--- src/rtl/despertador_pkg.sv ---
// Shared types and constants for the despertador alarm clock.
// The ADIADO state exists only when SONECA_EN is defined.
package despertador_pkg;

  localparam int HORAS_DIA   = 24;
  localparam int MIN_HORA    = 60;
  localparam int DIAS_SEMANA = 7;

  localparam int W_HORA = 5;
  localparam int W_MIN  = 6;
  localparam int W_DIA  = 3;

`ifdef SONECA_EN
  typedef enum logic [1:0] {INATIVO, ARMADO, TOCANDO, ADIADO} estado_t;
`else
  typedef enum logic [1:0] {INATIVO, ARMADO, TOCANDO} estado_t;
`endif

  // Monday (1) through Friday (5) are working days; 0 is Sunday.
  function automatic logic eh_dia_util(input logic [W_DIA-1:0] dia);
    return (dia >= W_DIA'(1)) && (dia <= W_DIA'(5));
  endfunction

endpackage

--- src/rtl/relogio_hms.sv ---
// Time-of-day and day-of-week counters driven by a 1 Hz strobe.
// Exposes the next hour/minute so the alarm can compare in the same cycle.
module relogio_hms
  import despertador_pkg::*;
#(
  parameter int SEG_POR_MIN = 60
) (
  input  logic              clock,
  input  logic              reset,
  input  logic              pulso_seg,
  input  logic              carregar,
  input  logic [W_HORA-1:0] hora_in,
  input  logic [W_MIN-1:0]  min_in,
  input  logic [W_DIA-1:0]  dia_in,
  output logic              evento_min,
  output logic [W_HORA-1:0] hora_prox,
  output logic [W_MIN-1:0]  minuto_prox,
  output logic [W_HORA-1:0] hora,
  output logic [W_MIN-1:0]  minuto,
  output logic [W_DIA-1:0]  dia_semana,
  output logic              dia_util
);

  localparam int SEG_W = (SEG_POR_MIN > 1) ? $clog2(SEG_POR_MIN) : 1;
  localparam logic [SEG_W-1:0] SEG_MAX = SEG_W'(SEG_POR_MIN - 1);

  logic [SEG_W-1:0]  seg_reg, seg_next;
  logic [W_MIN-1:0]  min_reg, min_next;
  logic [W_HORA-1:0] hora_reg, hora_next;
  logic [W_DIA-1:0]  dia_reg, dia_next;
  logic              util_reg;
  logic              fim_min, fim_hora, fim_dia;

  assign fim_min  = (min_reg == W_MIN'(MIN_HORA - 1));
  assign fim_hora = (hora_reg == W_HORA'(HORAS_DIA - 1));
  assign fim_dia  = (dia_reg == W_DIA'(DIAS_SEMANA - 1));

  // A load suppresses the second tick, so no minute event can come from it.
  always_comb begin
    seg_next   = seg_reg;
    min_next   = min_reg;
    hora_next  = hora_reg;
    dia_next   = dia_reg;
    evento_min = 1'b0;
    if (carregar) begin
      seg_next  = '0;
      min_next  = min_in;
      hora_next = hora_in;
      dia_next  = dia_in;
    end else if (pulso_seg) begin
      if (seg_reg == SEG_MAX) begin
        seg_next   = '0;
        evento_min = 1'b1;
        min_next   = fim_min ? '0 : min_reg + W_MIN'(1);
        if (fim_min) begin
          hora_next = fim_hora ? '0 : hora_reg + W_HORA'(1);
          if (fim_hora) begin
            dia_next = fim_dia ? '0 : dia_reg + W_DIA'(1);
          end
        end
      end else begin
        seg_next = seg_reg + SEG_W'(1);
      end
    end
  end

  always_ff @(posedge clock) begin
    if (reset) begin
      seg_reg  <= '0;
      min_reg  <= '0;
      hora_reg <= '0;
      dia_reg  <= '0;
      util_reg <= 1'b0;
    end else begin
      seg_reg  <= seg_next;
      min_reg  <= min_next;
      hora_reg <= hora_next;
      dia_reg  <= dia_next;
      util_reg <= eh_dia_util(dia_next);
    end
  end

  assign hora_prox   = hora_next;
  assign minuto_prox = min_next;
  assign hora        = hora_reg;
  assign minuto      = min_reg;
  assign dia_semana  = dia_reg;
  assign dia_util    = util_reg;

endmodule

--- src/rtl/despertador.sv ---
// Alarm-clock top: time keeping, alarm register, ring FSM and timeout.
// Define SONECA_EN to enable the snooze (adiar) path and the ADIADO state.
module despertador
  import despertador_pkg::*;
#(
  parameter int SEG_POR_MIN = 60,
  parameter int TIMEOUT_MIN = 10,
  parameter int SONECA_MIN  = 5
) (
  input  logic              clock,
  input  logic              reset,
  input  logic              pulso_seg,
  input  logic              carregar_hora,
  input  logic [W_HORA-1:0] hora_in,
  input  logic [W_MIN-1:0]  min_in,
  input  logic [W_DIA-1:0]  dia_in,
  input  logic              carregar_alarme,
  input  logic [W_HORA-1:0] alarme_hora,
  input  logic [W_MIN-1:0]  alarme_min,
  input  logic              armar,
  input  logic              desligar,
  input  logic              adiar,
  output logic              alarme,
  output logic              dia_util,
  output logic [W_HORA-1:0] hora,
  output logic [W_MIN-1:0]  minuto,
  output logic [W_DIA-1:0]  dia_semana
);

  localparam int TO_W = $clog2(TIMEOUT_MIN + 1);

  logic              evento_min;
  logic [W_HORA-1:0] hora_prox;
  logic [W_MIN-1:0]  minuto_prox;
  logic              bate_hora;

  estado_t           estado_reg, estado_next;
  logic [W_HORA-1:0] al_hora_reg, al_hora_next;
  logic [W_MIN-1:0]  al_min_reg, al_min_next;
  logic [TO_W-1:0]   to_reg, to_next;
  logic              alarme_reg;

`ifdef SONECA_EN
  localparam int SN_W = $clog2(SONECA_MIN + 1);
  logic [SN_W-1:0] sn_reg, sn_next;
`else
  logic [1:0] unused_cfg;
  assign unused_cfg = {adiar, SONECA_MIN[0]};
`endif

  relogio_hms #(
    .SEG_POR_MIN(SEG_POR_MIN)
  ) u_relogio (
    .clock      (clock),
    .reset      (reset),
    .pulso_seg  (pulso_seg),
    .carregar   (carregar_hora),
    .hora_in    (hora_in),
    .min_in     (min_in),
    .dia_in     (dia_in),
    .evento_min (evento_min),
    .hora_prox  (hora_prox),
    .minuto_prox(minuto_prox),
    .hora       (hora),
    .minuto     (minuto),
    .dia_semana (dia_semana),
    .dia_util   (dia_util)
  );

  // Only a minute advance can match; a time load never raises evento_min.
  assign bate_hora = evento_min && (hora_prox == al_hora_reg) && (minuto_prox == al_min_reg);

  always_comb begin
    estado_next  = estado_reg;
    to_next      = to_reg;
    al_hora_next = al_hora_reg;
    al_min_next  = al_min_reg;
`ifdef SONECA_EN
    sn_next      = sn_reg;
`endif
    if (carregar_alarme) begin
      al_hora_next = alarme_hora;
      al_min_next  = alarme_min;
    end
    if (!armar) begin
      estado_next = INATIVO;
      to_next     = '0;
`ifdef SONECA_EN
      sn_next     = '0;
`endif
    end else begin
      case (estado_reg)
        INATIVO: estado_next = ARMADO;
        ARMADO: begin
          if (!carregar_alarme && bate_hora) begin
            estado_next = TOCANDO;
            to_next     = '0;
          end
        end
        TOCANDO: begin
          if (desligar) begin
            estado_next = ARMADO;
            to_next     = '0;
          end
`ifdef SONECA_EN
          else if (adiar) begin
            estado_next = ADIADO;
            to_next     = '0;
            sn_next     = SN_W'(SONECA_MIN);
          end
`endif
          else if (carregar_alarme) begin
            estado_next = ARMADO;
            to_next     = '0;
          end else if (evento_min) begin
            if (to_reg == TO_W'(TIMEOUT_MIN - 1)) begin
              estado_next = ARMADO;
              to_next     = '0;
            end else begin
              to_next = to_reg + TO_W'(1);
            end
          end
        end
`ifdef SONECA_EN
        ADIADO: begin
          if (desligar || carregar_alarme) begin
            estado_next = ARMADO;
            sn_next     = '0;
          end else if (evento_min) begin
            if (sn_reg <= SN_W'(1)) begin
              estado_next = TOCANDO;
              sn_next     = '0;
              to_next     = '0;
            end else begin
              sn_next = sn_reg - SN_W'(1);
            end
          end
        end
`endif
        default: estado_next = INATIVO;
      endcase
    end
  end

  always_ff @(posedge clock) begin
    if (reset) begin
      estado_reg  <= INATIVO;
      al_hora_reg <= '0;
      al_min_reg  <= '0;
      to_reg      <= '0;
      alarme_reg  <= 1'b0;
`ifdef SONECA_EN
      sn_reg      <= '0;
`endif
    end else begin
      estado_reg  <= estado_next;
      al_hora_reg <= al_hora_next;
      al_min_reg  <= al_min_next;
      to_reg      <= to_next;
      alarme_reg  <= (estado_next == TOCANDO);
`ifdef SONECA_EN
      sn_reg      <= sn_next;
`endif
    end
  end

  assign alarme = alarme_reg;

endmodule

--- config.mk ---
export PLATFORM = ihp-sg13g2
export DESIGN_NAME = despertador
export DESIGN_NICKNAME = d
export VERILOG_FILES = /design/src/rtl/despertador_pkg.sv /design/src/rtl/relogio_hms.sv /design/src/rtl/despertador.sv
export SDC_FILE = /design/constraint.sdc
export NUM_CORES = 1
export LEC_CHECK = 0
export BUFFER_PORTS_ARGS = -buffer_cell sg13g2_buf_4
export CAP_MARGIN = 5
export CORE_MARGIN = 25
export CORE_UTILIZATION = 43
export DETAILED_ROUTE_END_ITERATION = 8
export SLEW_MARGIN = 20
export SYNTH_ARGS = -nofsm -noshare
export SYNTH_HDL_FRONTEND = slang
export SYNTH_SLANG_ARGS = --single-unit
export TNS_END_PERCENT = 10
--- constraint.sdc ---
create_clock -name clock -period 2.09 [get_ports clock]
set_clock_uncertainty 0.2 [all_clocks]
set_input_delay 0 -clock clock [delete_from_list [all_inputs] [get_ports clock]]
set_output_delay 0 -clock clock [all_outputs]
set_load 0.02 [all_outputs]
; Yosys cells after proc, flatten, opt, wreduce, memory -nomap -nowiden
; Cells that the tools add are included.
[classes]
n_addsub = 5
magnitude_cmp = 2
n_eq_ne = 12
mux = 32
n_bitwise = 1
reduce_logical = 10
[ops]
columns = cell, count
row1 = $mux 6, 5
row2 = $mux 5, 5
row3 = $mux 4, 5
row4 = $mux 3, 6
row5 = $add 6x1->6 const B, 2
row6 = $eq 6x6->1 const B, 2
row7 = $mux 2, 6
row8 = $pmux 4 s2, 1
row9 = $eq 6x6->1, 1
row10 = $pmux 2 s3, 1
row11 = $add 5x1->5 const B, 1
row12 = $eq 5x5->1, 1
row13 = $eq 5x5->1 const B, 1
row14 = $add 4x1->4 const B, 1
row15 = $eq 2x2->1 const B, 2
row16 = $eq 4x4->1 const B, 1
row17 = $logic_and 1x1->1, 4
row18 = $ne 4x4->1 const B, 1
row19 = $reduce_or 2->1, 2
row20 = $add 3x1->3 const B, 1
row21 = $eq 3x3->1 const B, 1
row22 = $ge 3x1->1 const B, 1
row23 = $le 3x3->1 const B, 1
row24 = $mux 1, 3
row25 = 7 further kinds, 7
[totals]
register_bits = 39
output_inout_bits = 16
wordCells = 72

; Depth between registers and ports, before layout
; Gate-level depths: netlist of run 1.
[depth]
word_depth = 14
ltp_mapped = 10
ltp_nobuf = 8

; By module
; Synthesis of run 1 repeated with hierarchy kept, for this count alone.
[unflattened]
cells_unflattened = 254
hier_area_um2 = 3997.0
[modules_own_cells]
columns = mod, n_inst, cells_each, area_per_inst_um2, seq_area_each_um2
row1 = relogio_hms, 1, 145, 2277.0, 1028.8
row2 = despertador, 1, 109, 1720.0, 832.8

; Least setup slack after synthesis of run 1
; No wires, ideal clock.
[synth_timing]
kind = register to register
from = reg u_relogio.min_reg[3] (netlist: u_relogio.minuto[3])
to = reg estado_reg[1]
setup_time_ns = 0.125
arrival_ns = 1.521
t_required_ns = 1.765
slack_ns = 0.244
path_stages_with_launch = 11
path_buffers = 2
synth_period_minus_slack_ns = 1.846
path_cell_list = dfrbpq_1 > buf_8 > nand3_1 > buf_2 > nor3_1 > and4_1 > a221oi_1 > xnor2_1 > or4_1 > or4_2 > a21oi_2
[synth_between]
elab_chain_len = 12
[synth_rtl]
columns = item, line_no
row1 = start: declaration, relogio_hms.sv:28  ; logic [W_MIN-1:0] min_reg, min_next;
row2 = start signal: assignment, relogio_hms.sv:76  ; min_reg <= min_next;
row3 = "parallel branches: the longest is 7 deep, another holds $add 6x1->6", n/a
row4 = $logic_and 1x1->1 (*), despertador.sv:71  ; assign bate_hora = evento_min && (hora_prox == al_hora_reg) && (minuto_prox == al_min_reg);
row5 = $logic_and 1x1->1 (*), despertador.sv:95  ; if (!carregar_alarme && bate_hora) begin
row6 = $mux 2 (*), despertador.sv:95
row7 = $pmux 2 s3 (*), despertador.sv:92  ; case (estado_reg)
row8 = $mux 2 (*), despertador.sv:85  ; if (!armar) begin
row9 = end signal: assignment, despertador.sv:156  ; estado_reg <= estado_next;
row10 = end: declaration, despertador.sv:37  ; estado_t estado_reg, estado_next;
; Mark *: on every way between the ends.
; A chain may end at the register's enable or synchronous reset.

; Final worst setup path of run 1
[layout_timing]
from = reg u_relogio.seg_reg[3]
to = reg to_reg[3]
[layout_between]
elab_chain_len = 10
[layout_rtl]
columns = item, line_no
row1 = start: declaration, relogio_hms.sv:27  ; logic [SEG_W-1:0] seg_reg, seg_next;
row2 = start signal: assignment, relogio_hms.sv:75  ; seg_reg <= seg_next;
row3 = $eq 6x6->1 (*), relogio_hms.sv:51  ; if (seg_reg == SEG_MAX) begin
row4 = $mux 5, relogio_hms.sv:51
row5 = $mux 5, relogio_hms.sv:50  ; end else if (pulso_seg) begin
row6 = $mux 5, relogio_hms.sv:45  ; if (carregar) begin
row7 = $eq 5x5->1, despertador.sv:71
row8 = $logic_and 1x1->1 (2 in a row), despertador.sv:71
row9 = $logic_and 1x1->1, despertador.sv:95
row10 = $ne 2x2->1 (no source line), n/a
row11 = $reduce_and 3->1 (no source line) (*), n/a
row12 = end signal: assignment, despertador.sv:159  ; to_reg <= to_next;
row13 = end: declaration, despertador.sv:40  ; logic [TO_W-1:0] to_reg, to_next;
; Mark *: on every way between the ends. The rest lies on a longest branch, timed or not.

==> out/metrics.cfg, run 1 <==
[floorplan]
start_util_pct=45.5
tapCellCount=0
dieHeight_um=153
die_x_um=153
coreArea_mm2=0.0101
die_area_mm2=0.0235
rows=26
pin_count=49

[grt]
antenna_found_initial=0
grt_pass1_wl_mm=16.9
grt_max_degree=9
grt_remaining_overflow=0
grt_util_all_layers_pct=6.33
grt_pass1_vias=2734

[placement]
dp_slack_ns=0.111
io_buffers=47
routabilityCongestion=0.493
placed_cells=423
dp_hpwl_mm=7.85

[sta]
hold_viol=0
fmax_ghz=0.502
worst_pin_slew_ns=0.254
drv_fanout=0
relSlewSlack_pct=89.9
finalWorstSetupSlack_ns=0.0994
setup_violations=0
slew_violations=0
hold_slack_ns=0.0488
finalCriticalPeriod_ns=1.99
fin_crit_sh_pct=95.2

[power]
power_density_mw_per_mm2=245
max-vdd-ir-drop_mv=2.90
combPwrFrac_pct=15.5
pwr-share-seq_pct=63.9
p_sw_share_pct=18.4
pwr-share-clk_pct=20.6
power.switching_mw=0.298
internal_power_mw=1.32
leakage_nw=256

[yosys]
avgSynthCellArea_um2=14.3
yosysSeqAreaShare_pct=40.5
synth_flop_cell=dfrbpq_1
synthCells=321
yosys_warnings=1
ys_seq_elements=38
synth_cell_type_count=36
netlist_area_mm2=0.00460

[job]
maxCapViolations=0

[clocking]
worstSkewPairLatency_ns=0.23
numCtsBuffers=9
clk_path_buf_depth=2
cts_num_sinks=38
cts_tree=built
root_buffer=buf_4
path_clk_slew_ns=0.05
htreeDepth=3

[critical_path]
worst_ep_arrival_time_ns=1.90
ff2ff_setup_slack_ns=0.1
startpoint=u_relogio.seg_reg[3]$_SDFFE_PP0P_
path_class=flip-flop to flip-flop
reg2regPathDepth=8
crit_path_max_fanout=5
start_kind=flip-flop
required_ns=2.00
r2r-start=u_relogio.seg_reg[3]$_SDFFE_PP0P_
cp-end-kind=flip-flop
worstReg2RegEnd=to_reg[3]$_SDFFE_PP0P_

[routing]
wl_mm=10.6
ant_nets=0
avgRoutedWirePerCell_um=21.6
drt_iter0_drc=153
drc=0
dr.pass1.iters=4
vias_per_cell=5.52
dr_total_vias=2709

[final_layout]
fillers=539
final_cells=491
drive_above_1_share_pct=14.3
fin_nets=524
area_delta_synth_final_pct=44.1
n_antenna_cell=0

[min_path]
hold_end=u_relogio.minuto[2]$_SDFF_PP0_
hold_path_depth=5
hp-start=carregar_hora
hp-class=primary input to flip-flop

[status]
status=complete, no violations

area by class of cell:
cell class	count	area, um^2	share of cell area [%]
clock inverters	2	10.9	0.164
repair buffers	135	1770	26.7
flip-flops and latches	38	1870	28.2
inverters	17	92.5	1.40
tie cells	38	276	4.16
multi-input cells	252	2480	37.5
clock buffers	9	131	1.97
routing by layer:
metal / vias to the layer above / global-route usage [%] / wire length (um) / share of wire [%]
Metal1: 1440 / - / - / -
Metal2: 1203 / 16.3 / 5830 / 55
Metal3: 66 / 9.76 / 4440 / 42
Metal4: 0 / 0 / 327 / 3.1
Metal5: - / 0 / 0 / 0
what timing repair did:
| action | in CTS | in global routing |
|---|---|---|
| setup buffers | 0 | 10 |
| gates resized for setup | 0 | 3 |
| endpoints found under the hold margin | 36 | 0 |
| endpoints found under the setup margin | 0 | 7 |
| hold buffers | 47 | 0 |
worst max path at each step:
stage | to
final | to_reg[3]$_SDFFE_PP0P_
after global routing | to_reg[2]$_SDFFE_PP0P_
after CTS | to_reg[1]$_SDFFE_PP0P_
after detailed placement | to_reg[1]$_SDFFE_PP0P_
after global placement | to_reg[1]$_SDFFE_PP0P_
after floorplan | estado_reg[1]$_SDFF_PP0_
cells by family (layout without fill, tap and decap cells):
group / Yosys count / after routing / share of synthesized area, %
simple gates: 167 / 167 / 33.6
compound gates: 68 / 68 / 14.6
flops: 38 / 38 / 40.5
buf+inv: 30 / 163 / 5.29
xor+xnor: 12 / 12 / 3.79
mux: 5 / 5 / 2.01
other cells: 1 / 38 / 0.158
per-stage QoR:
stage	setup TNS, ns	cell area (um^2)	power [mW]	utilization [%]
detailed placement	0	5620	1.24	55.7
finish	0	6620	1.62	65.6
floorplan	0	4860	1.15	-
global route	-0.145	6620	1.69	65.6
global placement	0	5620	1.24	55.7
CTS	0	6530	1.62	64.7
power by group through the flow:
stage	combinational [mW]	clock [mW]	sequential [mW]
floorplan	0.0998	0	1.05
global placement	0.190	0	1.05
detailed placement	0.192	0	1.05
CTS	0.247	0.344	1.03
global route	0.274	0.378	1.04
finish	0.251	0.334	1.03
critical path, stage by stage, from the launching register on:
cell and delay, ns:
dfrbpq_1 0.22, nand3_1 0.18, nor3_2 0.21, nand3b_1 0.13, a221oi_1 0.22, xnor2_1 0.11
or4_1 0.25, nor4_2 0.25, o21ai_1 0.11
cells in the mapped netlist, types with 4 or more instances:
cell type   n  area, um^2
inv_1      17        92.5
a221oi_1    6        87.1
nor4_1      7        76.2
nand2_1    31         225
nand2b_1   26         236
nand4_1     5        54.4
buf_1       7        50.8
xnor2_1     8         116
and2_1      7        63.5
nor2b_1    12         109
or2_1       5        45.4
dfrbpq_1   38        1860
nor3_1     10        90.7
nor2_1     27         196
nand3b_1    6        76.2
mux2_1      4        72.6
o21ai_1    19         172
xor2_1      4        58.1
nand3_1    16         145
a21oi_1    36         327
cells in the final DEF, fill, tap and decap left out:
cell type,count
o21ai_1,19
nor4_2,3
a221oi_1,6
or4_1,1
buf_4,58
inv_1,19
tiehi,38
nor3_1,10
nand2b_1,26
mux2_2,1
and4_1,2
a21o_1,3
dlygate4sd3_1,47
a21oi_2,1
buf_2,2
or4_2,1
nand2_1,31
and2_1,7
nor2b_1,12
buf_1,37
nor2_1,27
dfrbpq_2,2
nor2_2,1
xnor2_1,8
nand3_1,16
or3_1,3
or2_1,5
nor4_1,7
nand4_1,5
dfrbpq_1,36
mux2_1,4
nand3b_1,6
nor3_2,1
and3_1,3
a21oi_1,36
a22oi_1,3
xor2_1,4
Note: power is estimated with default switching activity, not from simulation.
==> run 2, diff against run 1 <==
--- a/config.mk
+++ b/config.mk
@@ -7,7 +7,6 @@
 export LEC_CHECK = 0
 export BUFFER_PORTS_ARGS = -buffer_cell sg13g2_buf_4
 export CAP_MARGIN = 5
-export CORE_MARGIN = 25
 export CORE_UTILIZATION = 43
 export DETAILED_ROUTE_END_ITERATION = 8
 export SLEW_MARGIN = 20
==> out/metrics.cfg, run 2 (same netlist as run 1, synthesis figures left out) <==
[critical_path]
crit_path_max_fanout=5
ff2ff_setup_slack_ns=0.15
reg2regPathDepth=10
cp-end-kind=flip-flop
worstReg2RegEnd=to_reg[1]$_SDFFE_PP0P_
required_ns=1.99
path_cells=nand3_1 > buf_4 > nor3_2 > nand3b_1 > a221oi_1 > xnor2_1 > or4_1 > nor4_2 > buf_2 > o21ai_1
path_buf_inv=2
start_kind=flip-flop
max_stage_delay_ns=0.25
r2r-start=u_relogio.seg_reg[3]$_SDFFE_PP0P_
crit_family=simple AND/OR/NAND/NOR gates
cpMaxStageDelayCell=or4_1
worst_ep_arrival_time_ns=1.84
path_class=flip-flop to flip-flop

[clocking]
htreeDepth=3
numCtsBuffers=9
cts_num_sinks=38
cts_tree=built
clk_path_buf_depth=2
worstSkewPairLatency_ns=0.23
root_buffer=buf_4
path_clk_slew_ns=0.04

[job]
maxCapViolations=0

[power]
finalPower_mw=1.61
p_sw_share_pct=18.2
combPwrFrac_pct=15.2
power.switching_mw=0.294
pwr-share-clk_pct=20.6
leakage_nw=259
power_density_mw_per_mm2=245
pwr-share-seq_pct=64.2
max-vdd-ir-drop_mv=4.68
internal_power_mw=1.32

[grt]
grt_max_degree=9
grt_util_all_layers_pct=7.29
grt_pass1_wl_mm=16.0
grt_remaining_overflow=0
antenna_found_initial=0
grt_pass1_vias=2636

[final_layout]
area_delta_synth_final_pct=43.4
fin_nets=521
postLayoutCoreUtil_pct=65.3
fillers=549
final_cell_mix=58 x buf_4, 46 x dlygate4sd3_1, 38 x tiehi
n_antenna_cell=0
final_common_cell=buf_4
final_cells=488
drive_above_1_share_pct=14.1

[routing]
drt_iter0_drc=137
dr_total_vias=2663
avgRoutedWirePerCell_um=20.5
dr.pass1.iters=4
drc=0
vias_per_cell=5.46
wl_mm=10.0
ant_nets=0

[floorplan]
rows=26
tapCellCount=0
pin_count=49
dieHeight_um=138
coreArea_mm2=0.0101
start_util_pct=45.5
die_area_mm2=0.0192
die_x_um=138

[placement]
dp_hpwl_mm=7.58
routabilityCongestion=0.491
io_buffers=47
placed_cells=421
dp_slack_ns=0.0276

[min_path]
hp-start=carregar_hora
hp-class=primary input to flip-flop
hold_path_depth=5
hold_end=u_relogio.hora[0]$_SDFF_PP0_

[sta]
finalCriticalPeriod_ns=1.94
drv_fanout=0
fin_crit_sh_pct=92.7
setup_violations=0
relSlewSlack_pct=89.3
worst_pin_slew_ns=0.269
fmax_ghz=0.516
finalWorstSetupSlack_ns=0.152
hold_viol=0
slew_violations=0

[status]
status=complete, no violations

run 2: tightest hold or removal path: stages:
cell    delay (ns)
buf_4         0.07
buf_1         0.12
buf_1         0.14
nor2_1        0.08
nor3_1        0.04
run 2: final cells by class:
| cell class | instances | area (um^2) | share of cell area [%] |
|---|---|---|---|
| multi-input cells | 252 | 2480 | 37.7 |
| flip-flops and latches | 38 | 1870 | 28.3 |
| repair buffers | 132 | 1730 | 26.3 |
| tie cells | 38 | 276 | 4.18 |
| clock buffers | 9 | 131 | 1.98 |
| inverters | 17 | 92.5 | 1.40 |
| clock inverters | 2 | 10.9 | 0.165 |
run 2: what timing repair did:
item,4_1_cts,5_1_grt
gates resized for setup,0,2
hold endpoints to repair,36,0
hold buffers,46,0
setup buffers,0,10
setup endpoints to repair,0,6
run 2: how the worst max path moves through the flow:
stage	from	endpoint	cells past startpoint
floorplan	u_relogio.minuto[3]$_SDFF_PP0_	estado_reg[1]$_SDFF_PP0_	10
global placement	u_relogio.seg_reg[0]$_SDFFE_PP0P_	to_reg[3]$_SDFFE_PP0P_	8
detailed placement	u_relogio.seg_reg[0]$_SDFFE_PP0P_	to_reg[1]$_SDFFE_PP0P_	8
CTS	u_relogio.seg_reg[0]$_SDFFE_PP0P_	to_reg[1]$_SDFFE_PP0P_	8
global route	u_relogio.seg_reg[3]$_SDFFE_PP0P_	to_reg[1]$_SDFFE_PP0P_	9
finish	u_relogio.seg_reg[3]$_SDFFE_PP0P_	to_reg[1]$_SDFFE_PP0P_	10
run 2: power by group through the flow:
stage | logic (mW) | clock network [mW] | registers (mW)
3_5_place_dp | 0.188 | 0 | 1.05
2_1_floorplan | 0.0998 | 0 | 1.05
5_1_grt | 0.268 | 0.375 | 1.04
6_report | 0.246 | 0.332 | 1.04
3_3_place_gp | 0.185 | 0 | 1.05
4_1_cts | 0.242 | 0.343 | 1.04
run 2: layer usage:
metal / up-vias / track usage, % / wire (um)
Metal5: - / 0 / 0
Metal4: 0 / 0 / 338
Metal2: 1173 / 19.2 / 5500
Metal1: 1434 / - / -
Metal3: 56 / 11.0 / 4190
run 2: per-stage QoR:
stage | instance area, um^2 | hold WS, ns | setup TNS [ns]
floorplan | 4860 | -0.0942 | 0
global placement | 5610 | -0.0238 | 0
detailed placement | 5610 | -0.0206 | 0
CTS | 6500 | 0.0407 | 0
global route | 6590 | 0.0473 | -0.0214
finish | 6590 | 0.0618 | 0
==> run 3, diff against run 2 <==
--- a/config.mk
+++ b/config.mk
@@ -5,8 +5,9 @@
 export SDC_FILE = /design/constraint.sdc
 export NUM_CORES = 1
 export LEC_CHECK = 0
+export ABC_AREA = 1
 export BUFFER_PORTS_ARGS = -buffer_cell sg13g2_buf_4
-export CAP_MARGIN = 5
+export CAP_MARGIN = 20
 export CORE_UTILIZATION = 43
 export DETAILED_ROUTE_END_ITERATION = 8
 export SLEW_MARGIN = 20
==> out/metrics.cfg, run 3 <==
[status]
status=complete, no violations

[final_layout]
fin_nets=522
final_cell_mix=62 x nand2_1, 56 x buf_4, 48 x dlygate4sd3_1
finalInstanceArea_mm2=0.00634
postLayoutCoreUtil_pct=65.0
n_antenna_cell=0
final_common_cell=nand2_1
drive_above_1_share_pct=22.9
area_delta_synth_final_pct=47.6

[grt]
grt_pass1_vias=2406
grt_max_degree=9
grt_remaining_overflow=0
antenna_found_initial=0
grt_util_all_layers_pct=7.05
grt_pass1_wl_mm=14.3

[yosys]
synth_flop_cell=dfrbpq_1
yosysSeqAreaShare_pct=43.3
ys_seq_elements=38
yosys_warnings=1
synthCells=325
avgSynthCellArea_um2=13.2
yosysMostFrequentCell=nand2_1
synth_common_cells=66 x nand2_1, 40 x inv_1, 38 x dfrbpq_1
synth_cell_type_count=27
synth_top_area_share_pct=43.3
yosysTopAreaCell=dfrbpq_1
yosys-top-cells-area=dfrbpq_1 43%, nand2_1 11%, nand3_1 6.3%
netlist_area_mm2=0.00430

[critical_path]
path_class=flip-flop to flip-flop
worst_ep_arrival_time_ns=1.91
start_kind=flip-flop
cp-end-kind=flip-flop
required_ns=2.00
crit_path_max_fanout=5

[sta]
worst_pin_slew_ns=0.264
hold_viol=0
relSlewSlack_pct=89.5
setup_violations=0
rsz0062_at_grt=yes
fmax_ghz=0.499
fin_crit_sh_pct=95.8
finalWorstSetupSlack_ns=0.0874
drv_fanout=0
finalCriticalPeriod_ns=2.00
slew_violations=0

[placement]
dp_hpwl_mm=6.64
io_buffers=47
dp_slack_ns=0.0730
routabilityCongestion=0.492
dpl_cell_area_mm2=0.00526

[power]
max-vdd-ir-drop_mv=3.65
pwr-share-clk_pct=21.0
leakage_nw=252
pwr-share-seq_pct=64.7
power.switching_mw=0.289
combPwrFrac_pct=14.2
internal_power_mw=1.31
p_sw_share_pct=18.1
power_density_mw_per_mm2=252

[routing]
drt_iter0_drc=199
wl_mm=8.92
dr_total_vias=2426
ant_nets=0
drc=0
wl_metal2_mm=5.33
avgRoutedWirePerCell_um=18.2
wl_metal4_um=162
vias_per_cell=4.96
top_layer_used=Metal4
wl_metal3_mm=3.42
dr.pass1.iters=4

[floorplan]
pin_count=49
die_x_um=135
rows=26
start_util_pct=44.0
coreArea_mm2=0.00977
die_area_mm2=0.0182
tapCellCount=0
dieHeight_um=135

[clocking]
clk_path_buf_depth=2
path_clk_slew_ns=0.04
htreeDepth=3
numCtsBuffers=9
cts_tree=built
root_buffer=buf_4
worstSkewPairLatency_ns=0.23
cts_num_sinks=38

[min_path]
hp-class=primary input to flip-flop

[job]
maxCapViolations=0

-- run 3: final cells by class --
cell class,count,area (um^2)
inverters,43,245
clock inverters,2,10.9
tie cells,38,276
clock buffers,9,131
fillers,542,3420
flip-flops and latches,38,1880
multi-input cells,236,2130
repair buffers,123,1670
-- run 3: worst paths after layout --
| path | startpoint | end | slack (ns) | cells past startpoint |
|---|---|---|---|---|
| min reg2reg | u_relogio.seg_reg[5]$_SDFFE_PP0P_ | u_relogio.seg_reg[5]$_SDFFE_PP0P_ | 0.09 | 1 |
| max reg2reg | u_relogio.seg_reg[0]$_SDFFE_PP0P_ | to_reg[2]$_SDFFE_PP0P_ | 0.09 | 16 |
| max | u_relogio.seg_reg[0]$_SDFFE_PP0P_ | to_reg[2]$_SDFFE_PP0P_ | 0.09 | 16 |
| min | carregar_alarme | al_hora_reg[4]$_SDFFE_PP0P_ | 0.03 | 4 |
-- run 3: power by group through the flow --
stage	Clock, mW	Combinational [mW]	Sequential [mW]
after global placement	0	0.165	1.04
after CTS	0.349	0.222	1.03
final	0.336	0.227	1.03
after detailed placement	0	0.167	1.04
after floorplan	0	0.0870	1.05
after global routing	0.387	0.250	1.04
-- run 3: cell families (layout without fill, tap and decap cells) --
| family | count (synthesis) | after routing | share of synthesized area, % |
|---|---|---|---|
| AO/OA/AOI/OAI | 54 | 54 | 11.6 |
| XOR/XNOR | 5 | 5 | 1.69 |
| AND/OR/NAND/NOR | 177 | 177 | 35.6 |
| flip-flops | 38 | 38 | 43.3 |
| buffers and inverters | 50 | 177 | 7.60 |
| other | 1 | 38 | 0.169 |
-- run 3: layer usage --
metal   global-route usage [%]  up-vias
Metal1                       -     1360
Metal2                    19.2     1034
Metal3                    10.1       32
Metal4                       0        0
Metal5                       0        -
-- run 3: repair_timing --
| item | CTS | global route |
|---|---|---|
| resized for setup | 0 | 19 |
| setup buffers | 0 | 15 |
| endpoints found under the hold margin | 38 | 0 |
| endpoints found under the setup margin | 0 | 5 |
| hold buffers | 48 | 0 |
-- run 3: stage by stage --
step	TNS, ns	hold WS (ns)	std cells	power (mW)
4_1_cts	0	0.0207	474	1.60
5_1_grt	-0.215	0.0407	489	1.67
3_3_place_gp	0	-0.0300	415	1.21
6_report	0	0.0261	489	1.60
3_5_place_dp	0	-0.0291	415	1.21
2_1_floorplan	0	-0.129	362	1.14
-- run 3: worst max-delay path, stage by stage (launching register included) --
cell,delay [ns]
dfrbpq_2,0.20
nand2_2,0.08
nor3_2,0.18
buf_1,0.11
nand4_1,0.12
nand2_1,0.06
nand3_1,0.15
nand2_1,0.06
nand2_1,0.05
nand2_1,0.05
nand2_2,0.06
nor3_2,0.11
nand3_1,0.13
nand2_2,0.08
nand2_2,0.09
nand2_1,0.05
nor2b_2,0.09
